$ cat src/rtl/riscv_pkg.sv
// Shared RISC-V front-end types: alignment-stage state and parcel classification.
package riscv_pkg;

   typedef enum logic [1:0] {
      ALIGNED   = 2'd0,
      UNALIGNED = 2'd1,
      HOLD      = 2'd2
   } align_state_type;

   // Parcel is RVC unless its low two bits are 2'b11; the OR keeps every bit in use.
   function automatic logic is_compressed(input logic [15:0] parcel);
      return !(&(parcel | 16'hFFFC));
   endfunction

endpackage

$ cat src/rtl/riscv_ifu_align_if.sv
// Fetch-port, redirect and decode-side handshake bundle around the alignment stage.
interface riscv_ifu_align_if;

   logic        fetch_vld;
   logic        fetch_rdy;
   logic [31:0] fetch_addr;
   logic [31:0] fetch_data;
   logic        flush;
   logic [31:0] flush_addr;
   logic        ifu_rdy;
   logic        ifu_vld;
   logic [31:0] ifu_addr;
   logic [31:0] ifu_data;

   modport master (
      output fetch_vld, fetch_addr, fetch_data, flush, flush_addr, ifu_rdy,
      input  fetch_rdy, ifu_vld, ifu_addr, ifu_data
   );

   modport slave (
      input  fetch_vld, fetch_addr, fetch_data, flush, flush_addr, ifu_rdy,
      output fetch_rdy, ifu_vld, ifu_addr, ifu_data
   );

endinterface

$ cat src/rtl/riscv_ifu_align.sv
// Splits word-aligned fetch beats into 16/32-bit instructions, one per cycle,
// joining 32-bit instructions that straddle a word boundary.
//
// state     | meaning
// ----------+-----------------------------------------------------------
// ALIGNED   | next instruction starts at offset 0 of the expected word
// UNALIGNED | next instruction starts at offset 2, nothing held
// HOLD      | hold_q holds the first parcel of the next instruction
module riscv_ifu_align
   import riscv_pkg::*;
#(
   parameter logic [31:0] RESET_ADDR = 32'h0000_0000
) (
   input  logic            clock,
   input  logic            reset,
   riscv_ifu_align_if.slave bus
);

   localparam logic [31:0]     RESET_WORD  = {RESET_ADDR[31:2], 2'b00};
   localparam align_state_type RESET_STATE = RESET_ADDR[1] ? UNALIGNED : ALIGNED;

   align_state_type state_q, state_d;
   logic [15:0]     hold_q, hold_d;
   logic [31:0]     hold_addr_q, hold_addr_d;
   logic [31:0]     exp_addr_q, exp_addr_d;
   logic            vld_q, vld_d;
   logic [31:0]     addr_q, addr_d;
   logic [31:0]     data_q, data_d;

   logic            adv;
   logic            hold_ready;
   logic            fetch_rdy;
   logic            useful;
   logic            emit;
   logic [31:0]     emit_addr;
   logic [31:0]     emit_data;
   logic [31:0]     word;
   logic [31:0]     beat_addr;

   logic            unused_flush_lsb;
   assign unused_flush_lsb = bus.flush_addr[0];

   assign word      = bus.fetch_data;
   assign beat_addr = bus.fetch_addr;

   always_comb begin
      adv        = !vld_q || bus.ifu_rdy;
      hold_ready = (state_q == HOLD) && is_compressed(hold_q);
      fetch_rdy  = !reset && adv && !hold_ready;
      // A beat taken in a flush cycle or off the expected stream is just dropped.
      useful     = bus.fetch_vld && fetch_rdy && !bus.flush &&
                   (beat_addr == exp_addr_q);
   end

   always_comb begin
      state_d     = state_q;
      hold_d      = hold_q;
      hold_addr_d = hold_addr_q;
      exp_addr_d  = exp_addr_q;
      vld_d       = vld_q;
      addr_d      = addr_q;
      data_d      = data_q;
      emit        = 1'b0;
      emit_addr   = addr_q;
      emit_data   = data_q;

      if (bus.flush) begin
         vld_d       = 1'b0;
         hold_d      = 16'h0000;
         hold_addr_d = 32'h0000_0000;
         exp_addr_d  = {bus.flush_addr[31:2], 2'b00};
         state_d     = bus.flush_addr[1] ? UNALIGNED : ALIGNED;
      end else if (adv) begin
         unique case (state_q)
            ALIGNED: begin
               if (useful) begin
                  exp_addr_d = exp_addr_q + 32'd4;
                  emit       = 1'b1;
                  emit_addr  = beat_addr;
                  if (is_compressed(word[15:0])) begin
                     emit_data   = {16'h0000, word[15:0]};
                     hold_d      = word[31:16];
                     hold_addr_d = beat_addr + 32'd2;
                     state_d     = HOLD;
                  end else begin
                     emit_data = word;
                  end
               end
            end
            UNALIGNED: begin
               if (useful) begin
                  exp_addr_d = exp_addr_q + 32'd4;
                  if (is_compressed(word[31:16])) begin
                     emit      = 1'b1;
                     emit_addr = beat_addr + 32'd2;
                     emit_data = {16'h0000, word[31:16]};
                     state_d   = ALIGNED;
                  end else begin
                     hold_d      = word[31:16];
                     hold_addr_d = beat_addr + 32'd2;
                     state_d     = HOLD;
                  end
               end
            end
            HOLD: begin
               if (hold_ready) begin
                  emit      = 1'b1;
                  emit_addr = hold_addr_q;
                  emit_data = {16'h0000, hold_q};
                  state_d   = ALIGNED;
               end else if (useful) begin
                  // Straddle: upper half comes from the new word, next parcel is held.
                  exp_addr_d  = exp_addr_q + 32'd4;
                  emit        = 1'b1;
                  emit_addr   = hold_addr_q;
                  emit_data   = {word[15:0], hold_q};
                  hold_d      = word[31:16];
                  hold_addr_d = beat_addr + 32'd2;
               end
            end
            default: begin
               state_d = ALIGNED;
            end
         endcase

         vld_d = emit;
         if (emit) begin
            addr_d = emit_addr;
            data_d = emit_data;
         end
      end
   end

   always_ff @(posedge clock or posedge reset) begin
      if (reset) begin
         state_q     <= RESET_STATE;
         hold_q      <= 16'h0000;
         hold_addr_q <= 32'h0000_0000;
         exp_addr_q  <= RESET_WORD;
         vld_q       <= 1'b0;
         addr_q      <= 32'h0000_0000;
         data_q      <= 32'h0000_0000;
      end else begin
         state_q     <= state_d;
         hold_q      <= hold_d;
         hold_addr_q <= hold_addr_d;
         exp_addr_q  <= exp_addr_d;
         vld_q       <= vld_d;
         addr_q      <= addr_d;
         data_q      <= data_d;
      end
   end

   assign bus.fetch_rdy = fetch_rdy;
   assign bus.ifu_vld   = vld_q;
   assign bus.ifu_addr  = addr_q;
   assign bus.ifu_data  = data_q;

endmodule

$ cat src/flat_wrapper.sv
// flat-port wrapper written by rule: the top's interface ports become plain ports
module riscv_ifu_align_flat import riscv_pkg::*;
#(
   parameter logic [31:0] RESET_ADDR = 32'h0000_0000
)
  (clock, reset, bus_fetch_vld, bus_fetch_addr, bus_fetch_data, bus_flush, bus_flush_addr, bus_ifu_rdy, bus_fetch_rdy, bus_ifu_vld, bus_ifu_addr, bus_ifu_data);
  riscv_ifu_align_if bus_i ();
  input  logic clock;
  input  logic reset;
  input wire logic [$bits(bus_i.fetch_vld)-1:0] bus_fetch_vld;
  input wire logic [$bits(bus_i.fetch_addr)-1:0] bus_fetch_addr;
  input wire logic [$bits(bus_i.fetch_data)-1:0] bus_fetch_data;
  input wire logic [$bits(bus_i.flush)-1:0] bus_flush;
  input wire logic [$bits(bus_i.flush_addr)-1:0] bus_flush_addr;
  input wire logic [$bits(bus_i.ifu_rdy)-1:0] bus_ifu_rdy;
  output wire logic [$bits(bus_i.fetch_rdy)-1:0] bus_fetch_rdy;
  output wire logic [$bits(bus_i.ifu_vld)-1:0] bus_ifu_vld;
  output wire logic [$bits(bus_i.ifu_addr)-1:0] bus_ifu_addr;
  output wire logic [$bits(bus_i.ifu_data)-1:0] bus_ifu_data;
  assign bus_i.fetch_vld = bus_fetch_vld;
  assign bus_i.fetch_addr = bus_fetch_addr;
  assign bus_i.fetch_data = bus_fetch_data;
  assign bus_i.flush = bus_flush;
  assign bus_i.flush_addr = bus_flush_addr;
  assign bus_i.ifu_rdy = bus_ifu_rdy;
  assign bus_fetch_rdy = bus_i.fetch_rdy;
  assign bus_ifu_vld = bus_i.ifu_vld;
  assign bus_ifu_addr = bus_i.ifu_addr;
  assign bus_ifu_data = bus_i.ifu_data;
  riscv_ifu_align #(.RESET_ADDR(RESET_ADDR)) u_core (.clock(clock), .reset(reset), .bus(bus_i));
endmodule
$ cat config.mk
export PLATFORM = asap7
export DESIGN_NAME = riscv_ifu_align_flat
export DESIGN_NICKNAME = d
export VERILOG_FILES = /design/src/rtl/riscv_pkg.sv /design/src/rtl/riscv_ifu_align_if.sv /design/src/rtl/riscv_ifu_align.sv /design/src/flat_wrapper.sv
export SDC_FILE = /design/constraint.sdc
export NUM_CORES = 1
export LEC_CHECK = 0
export BUFFER_PORTS_ARGS = -buffer_cell BUFx2_ASAP7_75t_R
export CORE_MARGIN = 1.5
export CORE_UTILIZATION = 40
export CORNER = TC
export DETAILED_ROUTE_END_ITERATION = 8
export PLACE_DENSITY = 0.58
export SLEW_MARGIN = 20
export SYNTH_ARGS = -nofsm -noshare
export SYNTH_HDL_FRONTEND = slang
export SYNTH_SLANG_ARGS = --single-unit
$ cat constraint.sdc
# times in ps, capacitances in fF
create_clock -name clock -period 1569 [get_ports clock]
set_input_delay 156.9 -clock clock [delete_from_list [all_inputs] [get_ports clock]]
set_output_delay 156.9 -clock clock [all_outputs]
set_load 2 [all_outputs]
=== Word-level counts from Yosys, hierarchy flattened ===
Cells that the tools add are included.

* Register bits after elaboration: 147
* Output and inout bits: 66
* Logic and storage cells: 103

* $add $sub $neg: 2
* Eq/ne operators: 14
* Multiplexer cells: 54
* Bitwise operators: 1
* Reductions and logical operators: 25

{| class="wikitable"
|+ Operators with widths
! operator !! number
|-
| $mux W32 || 23
|-
| $pmux W32 S3 || 3
|-
| $mux W16 || 8
|-
| $pmux W32 S2 || 1
|-
| $pmux W16 S3 || 1
|-
| $add A32 B2 Y32 const B || 1
|-
| $add A32 B3 Y32 const B || 1
|-
| $eq A32 B32 Y1 || 1
|-
| $reduce_and A8 Y1 || 2
|-
| $ne A3 B2 Y1 const B || 5
|-
| $mux W2 || 7
|-
| $mux W1 || 9
|-
| $logic_and A1 B1 Y1 || 6
|-
| $ne A3 B3 Y1 const B || 2
|-
| $pmux W2 S3 || 1
|-
| $reduce_and A2 Y1 || 3
|-
| $reduce_bool A3 Y1 || 2
|-
| $logic_not A1 Y1 || 5
|-
| $reduce_and A5 Y1 || 1
|-
| $ne A2 B1 Y1 const B || 2
|-
| $reduce_bool A4 Y1 || 1
|-
| $ne A3 B1 Y1 const B || 1
|-
| $pmux W1 S3 || 1
|-
| $reduce_and A3 Y1 || 1
|-
| other kinds (8) || 8
|}

=== Logic depth before layout (Yosys ltp) ===
Gate-level depths: netlist of the first run.

* Depth after elaboration: 15
* Mapped depth: 10

=== Least setup slack after synthesis of the first run ===
Ideal clock, no wire load.

* Kind: input to output
* Start point: in reset
* End point: out bus_fetch_rdy
* Arrival time: 707.1 ps
* Data required time: 1,412.1 ps
* Path slack: 705.0 ps
* Cell stages on the path: 2
* Cell sequence: INVx1 -> OA211x2

* Cells in the longest elaborated chain, start to end: 3

{| class="wikitable"
|+ Ends and longest elaborated chain
! item !! line !! source
|-
| start: declaration || flat_wrapper.sv:9 || <nowiki>input logic reset;</nowiki>
|-
| $logic_not A1 Y1 || riscv_ifu_align.sv:49 || <nowiki>fetch_rdy = !reset && adv && !hold_ready;</nowiki>
|-
| $logic_and A1 B1 Y1 (2 in series) || riscv_ifu_align.sv:49 ||
|-
| end: declaration || flat_wrapper.sv:16 || <nowiki>output wire logic [$bits(bus_i.fetch_rdy)-1:0] bus_fetch_rdy;</nowiki>
|}

Every way passes these cells.

=== Worst setup path in the final report of the first run ===
* Start point: reg u_core.state_q[1]
* End point: reg u_core.data_q[6], in the netlist u_core.bus.ifu_data[6]

* Cells in the longest elaborated chain, start to end: 13
* Elaborated cells between the ends (all ways): 23
* Classes of those cells: 6 x eq/ne; 8 x mux; 9 x reduce/logical

{| class="wikitable"
|+ Ends and longest elaborated chain
! item !! line !! source
|-
| start: declaration || riscv_ifu_align.sv:22 || <nowiki>align_state_type state_q, state_d;</nowiki>
|-
| start signal: assignment || riscv_ifu_align.sv:144 || <nowiki>state_q <= state_d;</nowiki>
|-
| $eq A2 B2 Y1 || riscv_ifu_align.sv:48, riscv_ifu_align.sv:74 ||
|-
| $logic_and A1 B1 Y1 || riscv_ifu_align.sv:48 || <nowiki>hold_ready = (state_q == HOLD) && is_compressed(hold_q);</nowiki>
|-
| $logic_not A1 Y1 || riscv_ifu_align.sv:49 ||
|-
| $logic_and A1 B1 Y1 || riscv_ifu_align.sv:49 ||
|-
| $logic_and A1 B1 Y1 (3 in series) || riscv_ifu_align.sv:51 || <nowiki>useful = bus.fetch_vld && fetch_rdy && !bus.flush &&</nowiki>
|-
| $mux W1 || riscv_ifu_align.sv:76, riscv_ifu_align.sv:111 ||
|-
| $mux W1 || riscv_ifu_align.sv:106 || <nowiki>if (hold_ready) begin</nowiki>
|-
| $pmux W1 S3 || riscv_ifu_align.sv:74 || <nowiki>unique case (state_q)</nowiki>
|-
| $mux W1 || riscv_ifu_align.sv:73 || <nowiki>end else if (adv) begin</nowiki>
|-
| $mux W1 || riscv_ifu_align.sv:67 || <nowiki>if (bus.flush) begin</nowiki>
|-
| $reduce_and A8 Y1 (no source line) || - ||
|-
| end signal: assignment || riscv_ifu_align.sv:150 || <nowiki>data_q <= data_d;</nowiki>
|-
| end: declaration || riscv_ifu_align.sv:28 || <nowiki>logic [31:0] data_q, data_d;</nowiki>
|}

Several ways; a longest one is shown, not always the timed one. The select of a mux whose other input is x is not followed.
A chain may end at the register's enable or synchronous reset.

==> reports/qor.json, run 1 <==
{
  "status": "finished clean",
  "min_path_cells": 1,
  "finalSetupViolCount": 0,
  "static-leakage-power_nw": 125,
  "r2r-end": "u_core.bus.ifu_data[6]",
  "ys_types": 40,
  "antenna_violation_net_count_after_detailed_routing": 0,
  "reg2reg_from": "u_core.state_q[1]",
  "wl_per_cell_um": 2.53,
  "slowest_stage": "OA211x2_ASAP7_75t_R",
  "rsz_0062_raised_after_global_routing": "no",
  "drt_first_iter_violations": 248,
  "io_buffers": 165,
  "cts_buffer_depth": 2,
  "drt-m2-wl_um": 1500,
  "gp_congestion": 0.562,
  "layout.cell_area.non_filler_um2": 166,
  "crit_path_cell_trace": "INVx2 > OA211x2 > OR5x1 > OR5x1 > AO22x2 > BUFx3 > BUFx3 > BUFx16f > BUFx16f > OR3x1 > NAND2x1",
  "post-route-drc-count": 0,
  "ys_warn_count": 1,
  "timing.hold.worst_endpoint": "u_core.hold_q[12]",
  "worst_r2r_path_depth": 11,
  "dr_wl_m4_um": 292,
  "netlist_instances": 1016,
  "asyncSetResetFlopFracSynth": 1.00,
  "post-dp-hpwl_um": 2510,
  "fmaxAchievable_ghz": 1.51,
  "register_area_um2": 55.0,
  "finalNetCount": 1369,
  "final_cell_mix": "BUFx2_ASAP7_75t_R, DFFASRHQNx1_ASAP7_75t_R, TIEHIx1_ASAP7_75t_R",
  "grt_util_all_layers": 0.0898,
  "timing.critical_path.slowest_cell_delay_ps": 81,
  "crit_buf_inv": 5,
  "detail_route.wirelength_um": 3590,
  "cts_hold_buf": 0,
  "slew_headroom": 0.236,
  "initial_cell_density_of_the_core": 0.408,
  "placementRows": 69,
  "worstMarginPinSlew_ps": 245,
  "cts_sinks": 145,
  "min_path_type": "reg -> reg",
  "cts_root_buffer": "BUFx4_ASAP7_75t_R",
  "synth_seq_area_share": 0.382,
  "worstSetupStartpointType": "register",
  "clk_latency_ps": 88,
  "fp.dieH_um": 22.0,
  "critical_path_peak_fanout": 65,
  "detailedRoute.firstPassIterationCount": 4,
  "power_density_nw_per_um2": 1410,
  "worst-endpoint-required_ps": 1635,
  "maximum_capacitance_violations": 0,
  "layout.core_utilization": 0.472,
  "syn_area_um2": 144,
  "diodes": 0,
  "drive_gt1_frac": 0.352,
  "cts.clk_slew.worst_paths_ps": 16,
  "num-fill-cells": 1854,
  "critPathTopFamily": "buffers and inverters",
  "layout_commonest_cell": "BUFx2_ASAP7_75t_R",
  "first_global_vias": 9391,
  "multi_input_area_um2": 76.9,
  "cts_setup_buffers": 0,
  "routed_via_density": 7.46,
  "synthFlopType": "DFFASRHQNx1_ASAP7_75t_R",
  "ioPinCount": 167,
  "setup_tns_ps": 0,
  "cp-end-kind": "register",
  "ctsHtreeMaxLevel": 4,
  "core_region_area_um2": 352,
  "die-area_um2": 482,
  "post_dp_cell_area_um2": 160,
  "floorplan.die.width_um": 22.0,
  "areaGrowthSynthToFinish_pct": 15.7,
  "power.ir.vdd_worst_mv": 0.647,
  "wire_length_of_the_first_global_routing_pass_um": 5460,
  "finalCritPeriodShare": 0.423,
  "yosys_register_bits": 145,
  "reg2reg_slack_ps": 905,
  "pin_count_of_the_biggest_net_entering_global_routing": 92,
  "postCtsResizedCells": 0,
  "grt_overflow": 0,
  "final.setup_skew_ps": 5.89,
  "worstSetupPathType": "reg -> reg",
  "period_needed_ps": 664,
  "final_hold_viol_count": 0,
  "crit_arrival_ps": 731,
  "tritoncts.num_buffers": 17,
  "vias": 10574,
  "cts_tree": "built",
  "worstHoldStart": "u_core.hold_q[12]",
  "wl_m3_um": 1630,
  "top_layer": "M5",
  "maxSlewViolCount": 0,
  "synthesis.area_per_instance_um2": 0.141
}
-- layer usage --
| metal | vias to the layer above | track usage |
|---|---|---|
| M1 | 3867 | - |
| M2 | 6045 | 0.219 |
| M3 | 553 | 0.164 |
| M4 | 109 | 0.0295 |
| M5 | 0 | 0.0295 |
| M6 | 0 | 0 |
| M7 | - | 0 |
-- registers in the layout, summed over array words and instances (netlist names) --
name                 cells
u_core.bus.ifu_addr     32
u_core.bus.ifu_data     32
u_core.bus.ifu_vld       1
u_core.exp_addr_q       30
u_core.hold_addr_q      32
u_core.hold_q           16
u_core.state_q           2
-- cells by family (layout without fill, tap and decap cells) --
logic type / after synthesis / after routing / share of synthesized area
simple gates: 297 / 297 / 0.191
flops: 145 / 145 / 0.382
xor+xnor: 76 / 76 / 0.0850
buf+inv: 201 / 321 / 0.0827
other cells: 1 / 145 / 0.000304
compound gates: 296 / 296 / 0.259
-- worst max-delay path by stage --
stage / startpoint / endpoint / slack, ps / cells past startpoint
2_1_floorplan: reset / bus_fetch_rdy / 705 / 2
3_3_place_gp: bus_fetch_addr[2] / u_core.bus.ifu_data[6] / 853 / 10
3_5_place_dp: bus_fetch_addr[2] / u_core.bus.ifu_data[6] / 855 / 10
4_1_cts: u_core.state_q[1] / u_core.bus.ifu_data[4] / 897 / 9
5_1_grt: u_core.state_q[1] / u_core.bus.ifu_data[6] / 880 / 11
6_report: u_core.state_q[1] / u_core.bus.ifu_data[6] / 905 / 11
-- through the flow --
stage	instances	setup WS (ps)	hold WS, ps	total power [mW]
floorplan	1160	705	54.0	0.123
global placement	1383	853	55.1	0.131
detailed placement	1383	855	55.7	0.132
CTS	1414	897	55.6	0.236
global route	1418	880	57.0	0.242
finish	1418	905	55.5	0.235
-- cell type report --
class,count,area share
Clock inverter,7,0.00342
Sequential cell,145,0.330
Multi-Input combinational cell,669,0.462
Timing Repair Buffer,178,0.0848
Inverter,112,0.0301
Clock buffer,24,0.0269
Tie cell,145,0.0381
Tap cell,138,0.0242
-- report_power, final --
group          switching [mW]  total (mW)  internal, mW  leakage [nW]
sequential            0.00381      0.0825        0.0787          24.7
combinational          0.0270      0.0477        0.0206          93.3
clock                  0.0446       0.104        0.0598          7.20
total                  0.0755       0.235         0.159           125
-- worst register-to-register path: stages (launching register included) --
cell and delay [ps]:
DFFASRHQNx1_ASAP7_75t_R 63, INVx2_ASAP7_75t_R 73, OA211x2_ASAP7_75t_R 83, OR5x1_ASAP7_75t_R 57, OR5x1_ASAP7_75t_R 52, AO22x2_ASAP7_75t_R 28, BUFx3_ASAP7_75t_R 57, BUFx3_ASAP7_75t_R 83
BUFx16f_ASAP7_75t_R 28, BUFx16f_ASAP7_75t_R 49, OR3x1_ASAP7_75t_R 58, NAND2x1_ASAP7_75t_R 12
-- Yosys cell counts, types with 31 or more instances --
cell,instances,area share
XOR2x2_ASAP7_75t_R,33,0.037
OA21x2_ASAP7_75t_R,44,0.031
AO21x1_ASAP7_75t_R,36,0.022
XNOR2x2_ASAP7_75t_R,41,0.046
INVx1_ASAP7_75t_R,112,0.034
AND2x2_ASAP7_75t_R,31,0.019
AOI21x1_ASAP7_75t_R,36,0.029
OAI22x1_ASAP7_75t_R,48,0.049
BUFx2_ASAP7_75t_R,79,0.040
NAND2x1_ASAP7_75t_R,133,0.081
DFFASRHQNx1_ASAP7_75t_R,145,0.38
OR3x1_ASAP7_75t_R,32,0.019
OA211x2_ASAP7_75t_R,57,0.046
(Power assumes the default switching activity.)
==> inputs of run 2 (changes only) <==
--- a/config.mk
+++ b/config.mk
@@ -10,7 +10,7 @@
 export CORE_UTILIZATION = 40
 export CORNER = TC
 export DETAILED_ROUTE_END_ITERATION = 8
-export PLACE_DENSITY = 0.58
+export PLACE_DENSITY = 0.6
 export SLEW_MARGIN = 20
 export SYNTH_ARGS = -nofsm -noshare
 export SYNTH_HDL_FRONTEND = slang
==> constraint.sdc (replaced) <==
# times in ps, capacitances in fF
create_clock -name clock -period 545 [get_ports clock]
set_input_delay 54.5 -clock clock [delete_from_list [all_inputs] [get_ports clock]]
set_output_delay 54.5 -clock clock [all_outputs]
set_load 2 [all_outputs]
==> run 2 against run 1 <==
  * Final area rose by 3.4%
  * Die area did not move
  * Sequential share of layout area fell by 1.1 points
  * Largest power group unchanged
  * Flip-flop and latch count did not move
  * Via count rose by 2.3%
  * Clock power rose to 3.0 times the previous value
==> reports/qor.json, run 2 (synthesized netlist as in run 1, its figures left out) <==
{
  "cts_tree": {"value": "built", "change": "unchanged"},
  "final.setup_skew": {"value": 6.33, "unit": "ps", "change": "was 5.89 ps"},
  "worstMarginPinSlew": {"value": 246, "unit": "ps", "change": "was 245 ps"},
  "finalNetCount": {"value": 1436, "change": "was 1369"},
  "detail_route.wirelength": {"value": 3590, "unit": "um", "change": "about the same"},
  "floorplan.die.width": {"value": 22.0, "unit": "um", "change": "unchanged"},
  "maximum_capacitance_violations": {"value": 0, "change": "unchanged"},
  "layout_commonest_cell": {"value": "BUFx2_ASAP7_75t_R", "change": "unchanged"},
  "cts_setup_buffers": {"value": 0, "change": "unchanged"},
  "core_region_area": {"value": 352, "unit": "um2", "change": "unchanged"},
  "grt_util_all_layers": {"value": 0.0901, "change": "was 0.0898"},
  "first_global_vias": {"value": 9676, "change": "was 9391"},
  "wire_length_of_the_first_global_routing_pass": {"value": 5470, "unit": "um", "change": "was 5460 um"},
  "pin_count_of_the_biggest_net_entering_global_routing": {"value": 116, "change": "was 92"},
  "worstHoldStart": {"value": "bus_flush_addr[12]", "change": "was u_core.hold_q[12]"},
  "crit_arrival": {"value": 568, "unit": "ps", "change": "was 731 ps"},
  "ioPinCount": {"value": 167, "change": "unchanged"},
  "fp.dieH": {"value": 22.0, "unit": "um", "change": "unchanged"},
  "worstSetupPathType": {"value": "reg -> reg", "change": "unchanged"},
  "ctsHtreeMaxLevel": {"value": 4, "change": "unchanged"},
  "io_buffers": {"value": 165, "change": "unchanged"},
  "place_worst_setup_slack": {"value": 58.2, "unit": "ps", "change": "was 855 ps"},
  "final_cell_mix": {"value": "BUFx2_ASAP7_75t_R, DFFASRHQNx1_ASAP7_75t_R, TIEHIx1_ASAP7_75t_R", "change": "unchanged"},
  "post-dp-hpwl": {"value": 2520, "unit": "um", "change": "was 2510 um"},
  "routed_via_density": {"value": 7.28, "change": "was 7.46"},
  "static-leakage-power": {"value": 131, "unit": "nW", "change": "was 125 nW"},
  "areaGrowthSynthToFinish": {"value": 19.6, "unit": "%", "change": "was 15.7%"},
  "rsz_0062_raised_after_global_routing": {"value": "no", "change": "unchanged"},
  "setup_slack": {"value": 42.5, "unit": "ps", "change": "was 905 ps"},
  "crit_buf_inv": {"value": 1, "change": "was 5"},
  "power_density": {"value": 4030, "unit": "nW/um2", "change": "was 1410 nW/um2"},
  "setup_tns": {"value": 0, "unit": "ps", "change": "unchanged"},
  "wl_per_cell": {"value": 2.42, "unit": "um", "change": "was 2.53 um"},
  "finalSetupViolCount": {"value": 0, "change": "unchanged"},
  "placementRows": {"value": 69, "change": "unchanged"},
  "slew_headroom": {"value": 0.230, "change": "was 0.236"},
  "power.ir.vdd_worst": {"value": 1.87, "unit": "mV", "change": "was 0.647 mV"},
  "worstSetupStartpointType": {"value": "register", "change": "unchanged"},
  "min_path_type": {"value": "in -> reg", "change": "was reg -> reg"},
  "critical_path_peak_fanout": {"value": 90, "change": "was 65"},
  "drt_first_iter_violations": {"value": 288, "change": "was 248"},
  "vias": {"value": 10820, "change": "was 10574"},
  "critPathTopFamily": {"value": "simple AND/OR/NAND/NOR gates", "change": "was buffers and inverters"},
  "gp_congestion": {"value": 0.549, "change": "was 0.562"},
  "crit_path_cell_trace": {"value": "AO22x1 > AO221x1 > OR5x1 > OR5x1 > AO22x2 > BUFx10 > OR3x1 > NAND2x1", "change": "was INVx2 > OA211x2 > OR5x1 > OR5x1 > AO22x2 > BUFx3 > BUFx3 > BUFx16f > BUFx16f > OR3x1 > NAND2x1"},
  "initial_cell_density_of_the_core": {"value": 0.408, "change": "unchanged"},
  "detailedRoute.firstPassIterationCount": {"value": 4, "change": "unchanged"},
  "wl_m3": {"value": 1670, "unit": "um", "change": "was 1630 um"},
  "status": {"value": "finished clean", "change": "unchanged"},
  "grt_overflow": {"value": 0, "change": "unchanged"},
  "maxSlewViolCount": {"value": 0, "change": "unchanged"},
  "critical-path-top-cell-by-count": "OR5x1_ASAP7_75t_R",
  "worst-endpoint-required": {"value": 610, "unit": "ps", "change": "was 1635 ps"},
  "tritoncts.num_buffers": {"value": 17, "change": "unchanged"},
  "source_of_the_critical_timing_path": {"value": "u_core.exp_addr_q[2]", "change": "was u_core.state_q[1]"},
  "antenna_violation_net_count_after_detailed_routing": {"value": 0, "change": "unchanged"},
  "cts_sinks": {"value": 145, "change": "unchanged"},
  "cts.clk_slew.worst_paths": {"value": 17, "unit": "ps", "change": "was 16 ps"},
  "final_hold_viol_count": {"value": 0, "change": "unchanged"},
  "drive_gt1_frac": {"value": 0.384, "change": "was 0.352"},
  "post-route-drc-count": {"value": 0, "change": "unchanged"},
  "cp-end-kind": {"value": "register", "change": "unchanged"},
  "drt-m2-wl": {"value": 1410, "unit": "um", "change": "was 1500 um"},
  "timing.critical_path.slowest_cell_delay": {"value": 83, "unit": "ps", "change": "was 81 ps"},
  "diodes": {"value": 0, "change": "unchanged"},
  "period_needed": {"value": 503, "unit": "ps", "change": "was 664 ps"},
  "slowest_stage": {"value": "DFFASRHQNx1_ASAP7_75t_R", "change": "was OA211x2_ASAP7_75t_R"},
  "dr_wl_m4": {"value": 323, "unit": "um", "change": "was 292 um"},
  "fmaxAchievable": {"value": 1.99, "unit": "GHz", "change": "was 1.51 GHz"},
  "clk_latency": {"value": 88, "unit": "ps", "change": "about the same"},
  "cts_buffer_depth": {"value": 2, "change": "unchanged"},
  "reg2reg_from": {"value": "u_core.exp_addr_q[2]", "change": "was u_core.state_q[1]"},
  "die-area": {"value": 482, "unit": "um2", "change": "unchanged"},
  "cts_root_buffer": {"value": "BUFx4_ASAP7_75t_R", "change": "unchanged"},
  "finalCritPeriodShare": {"value": 0.922, "change": "was 0.423"}
}
==> run 2: tightest hold or removal path, stage by stage <==
cell and delay (ps):
BUFx2_ASAP7_75t_R 15, BUFx2_ASAP7_75t_R 18, OAI21x1_ASAP7_75t_R 11, AOI21x1_ASAP7_75t_R 7
==> run 2: repair_timing <==
| item | 4_1_cts | 5_1_grt |
|---|---|---|
| hold buffers | 58 | 5 |
| resized for setup | 0 | 0 |
| setup endpoints to repair | 0 | 0 |
| hold endpoints to repair | 91 | 5 |
==> run 2: where the power goes <==
group	total, mW	switching, mW	internal, mW
combinational	0.149	0.0804	0.0681
clock	0.307	0.135	0.172
sequential	0.237	0.0107	0.226
==> run 2: through the flow <==
step	cell area (um2)	hold slack, ps	instances	util	total power [mW]
floorplan	150	54.0	1160	-	0.354
global placement	161	55.7	1388	0.457	0.379
detailed placement	161	56.1	1388	0.457	0.380
CTS	170	0.0616	1478	0.484	0.693
global route	172	0.469	1486	0.488	0.715
finish	172	5.64	1486	0.488	0.693
==> run 2: path summary, 6_finish.rpt <==
path,endpoint,slack [ps],cells after the start
max,u_core.bus.ifu_data[7],42,8
min,u_core.exp_addr_q[12],6,4
max reg2reg,u_core.bus.ifu_data[7],42,8
min reg2reg,u_core.hold_q[7],55,1
max in group asynchronous,u_core.exp_addr_q[13],337,7
min in group asynchronous,u_core.exp_addr_q[30],20,4
==> run 2: routing by layer <==
metal | vias to the layer above | track usage | share of wire
M2 | 6081 | 0.213 | 0.39
M5 | 0 | 0.0340 | 0.051
M3 | 632 | 0.168 | 0.46
M1 | 4001 | - | -
M7 | - | 0 | 0
M6 | 0 | 0 | 0
M4 | 106 | 0.0279 | 0.090
==> run 2: area by class of cell <==
class                      count  area (um2)
tap                          138        4.02
tie                          145        6.34
timing repair buffer         245        19.6
fill                        1871         180
inverter                     112        5.00
clock inverter                10       0.875
clock buffer                  22        4.33
multi-input combinational    669        76.9
sequential                   145        55.0
==> inputs of run 3 (changes only) <==
--- a/config.mk
+++ b/config.mk
@@ -7,10 +7,10 @@
 export LEC_CHECK = 0
 export BUFFER_PORTS_ARGS = -buffer_cell BUFx2_ASAP7_75t_R
 export CORE_MARGIN = 1.5
-export CORE_UTILIZATION = 40
+export CORE_UTILIZATION = 53
 export CORNER = TC
 export DETAILED_ROUTE_END_ITERATION = 8
-export PLACE_DENSITY = 0.6
+export PLACE_DENSITY = 0.76
 export SLEW_MARGIN = 20
 export SYNTH_ARGS = -nofsm -noshare
 export SYNTH_HDL_FRONTEND = slang
==> run 3 against run 2 <==
  * Sequential power is essentially flat
  * Total power down 2.0%
  * Hold slack got worse by 1.2 ps
  * Final cell count down 1.8%
  * Flip-flop and latch count stayed put
  * Highest routed layer unchanged
==> reports/qor.json, run 3 (synthesized netlist as in run 1, its figures left out) <==
{
  "status": {"value": "finished clean", "change": "unchanged"},
  "timing.critical_path.slowest_cell_delay": {"value": 82, "unit": "ps", "change": "was 83 ps"},
  "drt-m2-wl": {"value": 1200, "unit": "um", "change": "was 1410 um"},
  "worstSetupStartpointType": {"value": "register", "change": "unchanged"},
  "post-route-drc-count": {"value": 0, "change": "unchanged"},
  "worstSetupPathType": {"value": "reg -> reg", "change": "unchanged"},
  "core_region_area": {"value": 266, "unit": "um2", "change": "was 352 um2"},
  "critical_path_peak_fanout": {"value": 34, "change": "was 90"},
  "place_inst": {"value": 1370, "change": "was 1388"},
  "static-leakage-power": {"value": 128, "unit": "nW", "change": "was 131 nW"},
  "routed_via_density": {"value": 7.45, "change": "was 7.28"},
  "worst-endpoint-required": {"value": 604, "unit": "ps", "change": "was 610 ps"},
  "rsz_0062_raised_after_global_routing": {"value": "no", "change": "unchanged"},
  "critPathTopFamily": {"value": "simple AND/OR/NAND/NOR gates", "change": "unchanged"},
  "wl_per_cell": {"value": 2.24, "unit": "um", "change": "was 2.42 um"},
  "drt_first_iter_violations": {"value": 244, "change": "was 288"},
  "clk_latency": {"value": 88, "unit": "ps", "change": "about the same"},
  "dr_wl_m4": {"value": 369, "unit": "um", "change": "was 323 um"},
  "first_global_vias": {"value": 9561, "change": "was 9676"},
  "cts_buffer_depth": {"value": 2, "change": "unchanged"},
  "initial_cell_density_of_the_core": {"value": 0.540, "change": "was 0.408"},
  "grt_overflow": {"value": 0, "change": "unchanged"},
  "maximum_capacitance_violations": {"value": 0, "change": "unchanged"},
  "ioPinCount": {"value": 167, "change": "unchanged"},
  "crit_buf_inv": {"value": 2, "change": "was 1"},
  "detailedRoute.firstPassIterationCount": {"value": 4, "change": "unchanged"},
  "period_needed": {"value": 486, "unit": "ps", "change": "was 503 ps"},
  "fp.dieH": {"value": 19.5, "unit": "um", "change": "was 22.0 um"},
  "antenna_violation_net_count_after_detailed_routing": {"value": 0, "change": "unchanged"},
  "io_buffers": {"value": 165, "change": "unchanged"},
  "final_cell_mix": {"value": "BUFx2_ASAP7_75t_R, DFFASRHQNx1_ASAP7_75t_R, TIEHIx1_ASAP7_75t_R", "change": "unchanged"},
  "num-fill-cells": {"value": 1417, "change": "was 1871"},
  "power.ir.vdd_worst": {"value": 1.76, "unit": "mV", "change": "was 1.87 mV"},
  "tritoncts.num_buffers": {"value": 17, "change": "unchanged"},
  "cts.clk_slew.worst_paths": {"value": 17, "unit": "ps", "change": "about the same"},
  "setup_tns": {"value": 0, "unit": "ps", "change": "unchanged"},
  "diodes": {"value": 0, "change": "unchanged"},
  "grt_util_all_layers": {"value": 0.102, "change": "was 0.0901"},
  "cts_root_buffer": {"value": "BUFx4_ASAP7_75t_R", "change": "unchanged"},
  "slowest_stage": {"value": "DFFASRHQNx1_ASAP7_75t_R", "change": "unchanged"},
  "final_hold_viol_count": {"value": 0, "change": "unchanged"},
  "fin_hold_ws": {"value": 4.39, "unit": "ps", "change": "was 5.64 ps"},
  "detail_route.wirelength": {"value": 3270, "unit": "um", "change": "was 3590 um"},
  "areaGrowthSynthToFinish": {"value": 18.2, "unit": "%", "change": "was 19.6%"},
  "slew_headroom": {"value": 0.131, "change": "was 0.230"},
  "min_path_type": {"value": "in -> reg", "change": "unchanged"},
  "post-dp-hpwl": {"value": 2320, "unit": "um", "change": "was 2520 um"},
  "crit_arrival": {"value": 545, "unit": "ps", "change": "was 568 ps"},
  "placementRows": {"value": 60, "change": "was 69"},
  "floorplan.die.width": {"value": 19.5, "unit": "um", "change": "was 22.0 um"},
  "crit_path_cell_trace": {"value": "AO22x1 > AO221x1 > OR5x1 > OR5x2 > INVx1 > NAND2x2 > BUFx6f > OAI22x1", "change": "was AO22x1 > AO221x1 > OR5x1 > OR5x1 > AO22x2 > BUFx10 > OR3x1 > NAND2x1"},
  "cts_sinks": {"value": 145, "change": "unchanged"},
  "vias": {"value": 10863, "change": "was 10820"},
  "final.setup_skew": {"value": 8.36, "unit": "ps", "change": "was 6.33 ps"},
  "fmaxAchievable": {"value": 2.06, "unit": "GHz", "change": "was 1.99 GHz"},
  "pin_count_of_the_biggest_net_entering_global_routing": {"value": 116, "change": "unchanged"},
  "die-area": {"value": 379, "unit": "um2", "change": "was 482 um2"},
  "drive_gt1_frac": {"value": 0.380, "change": "was 0.384"},
  "wl_m3": {"value": 1510, "unit": "um", "change": "was 1670 um"},
  "finalCritPeriodShare": {"value": 0.892, "change": "was 0.922"},
  "wire_length_of_the_first_global_routing_pass": {"value": 5070, "unit": "um", "change": "was 5470 um"},
  "cp-end-kind": {"value": "register", "change": "unchanged"},
  "cts_tree": {"value": "built", "change": "unchanged"},
  "ctsHtreeMaxLevel": {"value": 4, "change": "unchanged"},
  "maxSlewViolCount": {"value": 0, "change": "unchanged"},
  "worstMarginPinSlew": {"value": 278, "unit": "ps", "change": "was 246 ps"},
  "gp_congestion": {"value": 0.574, "change": "was 0.549"},
  "power_density": {"value": 3990, "unit": "nW/um2", "change": "was 4030 nW/um2"},
  "stdcell_count": {"value": 1459, "change": "was 1486"},
  "finalSetupViolCount": {"value": 0, "change": "unchanged"},
  "finalNetCount": {"value": 1427, "change": "was 1436"},
  "layout_commonest_cell": {"value": "BUFx2_ASAP7_75t_R", "change": "unchanged"}
}
run 3: cell count changes in the layout (fill, tap and decap cells not counted), sizes merged:
cell,change
CKINVDC,+2
BUF,-13
INV,+2
run 3: area by class of cell:
class                      instances  area, um2  area share
clock inverter                    14       1.91      0.0112
tie                              145       6.34      0.0373
clock buffer                      18       3.57      0.0210
inverter                         112       5.00      0.0294
multi-input combinational        669       76.9       0.452
timing repair buffer             236       17.8       0.105
tap                              120       3.50      0.0206
sequential                       145       55.0       0.323
run 3: power by group:
group	total, mW	leakage [nW]	switching (mW)	internal (mW)
sequential	0.237	24.7	0.0107	0.226
combinational	0.144	96.1	0.0791	0.0643
clock	0.298	7.22	0.146	0.152
run 3: path summary, 6_finish.rpt:
path,start,endpoint,slack (ps),cells past startpoint
worst max-delay path,u_core.exp_addr_q[2],u_core.hold_addr_q[29],59,8
worst min-delay path,bus_flush_addr[12],u_core.exp_addr_q[12],4,4
worst max register to register,u_core.exp_addr_q[2],u_core.hold_addr_q[29],59,8
worst min register to register,u_core.hold_addr_q[15],u_core.hold_addr_q[15],55,1
max in group asynchronous,reset,u_core.hold_addr_q[14],359,4
min in group asynchronous,reset,u_core.exp_addr_q[28],14,3
run 3: worst register-to-register path, delay by kind of cell (launching register included):
kind / cells / stage delay [ps]
flops: 1 / 82
buf+inv: 2 / 87
simple gates: 3 / 166
compound gates: 3 / 124
run 3: metal layers:
| metal | track usage | up-vias | share of wire |
|---|---|---|---|
| M7 | 0 | - | 0 |
| M6 | 0 | 0 | 0 |
| M5 | 0.0411 | 0 | 0.057 |
| M4 | 0.0289 | 139 | 0.11 |
| M3 | 0.189 | 756 | 0.46 |
| M2 | 0.243 | 5983 | 0.37 |
| M1 | - | 3985 | - |
run 3: what timing repair did:
item / CTS / global route
endpoints found under the hold margin: 85 / 14
setup buffers: 0 / 0
hold buffers: 43 / 14
gates resized for setup: 0 / 0
run 3: metrics by stage:
step	area, um2	util	worst slack, ps	power, mW
finish	170	0.639	59.0	0.679
global placement	160	0.603	83.3	0.376
floorplan	150	-	130	0.354
CTS	169	0.635	81.0	0.679
global route	170	0.639	57.3	0.697
detailed placement	160	0.603	80.4	0.378
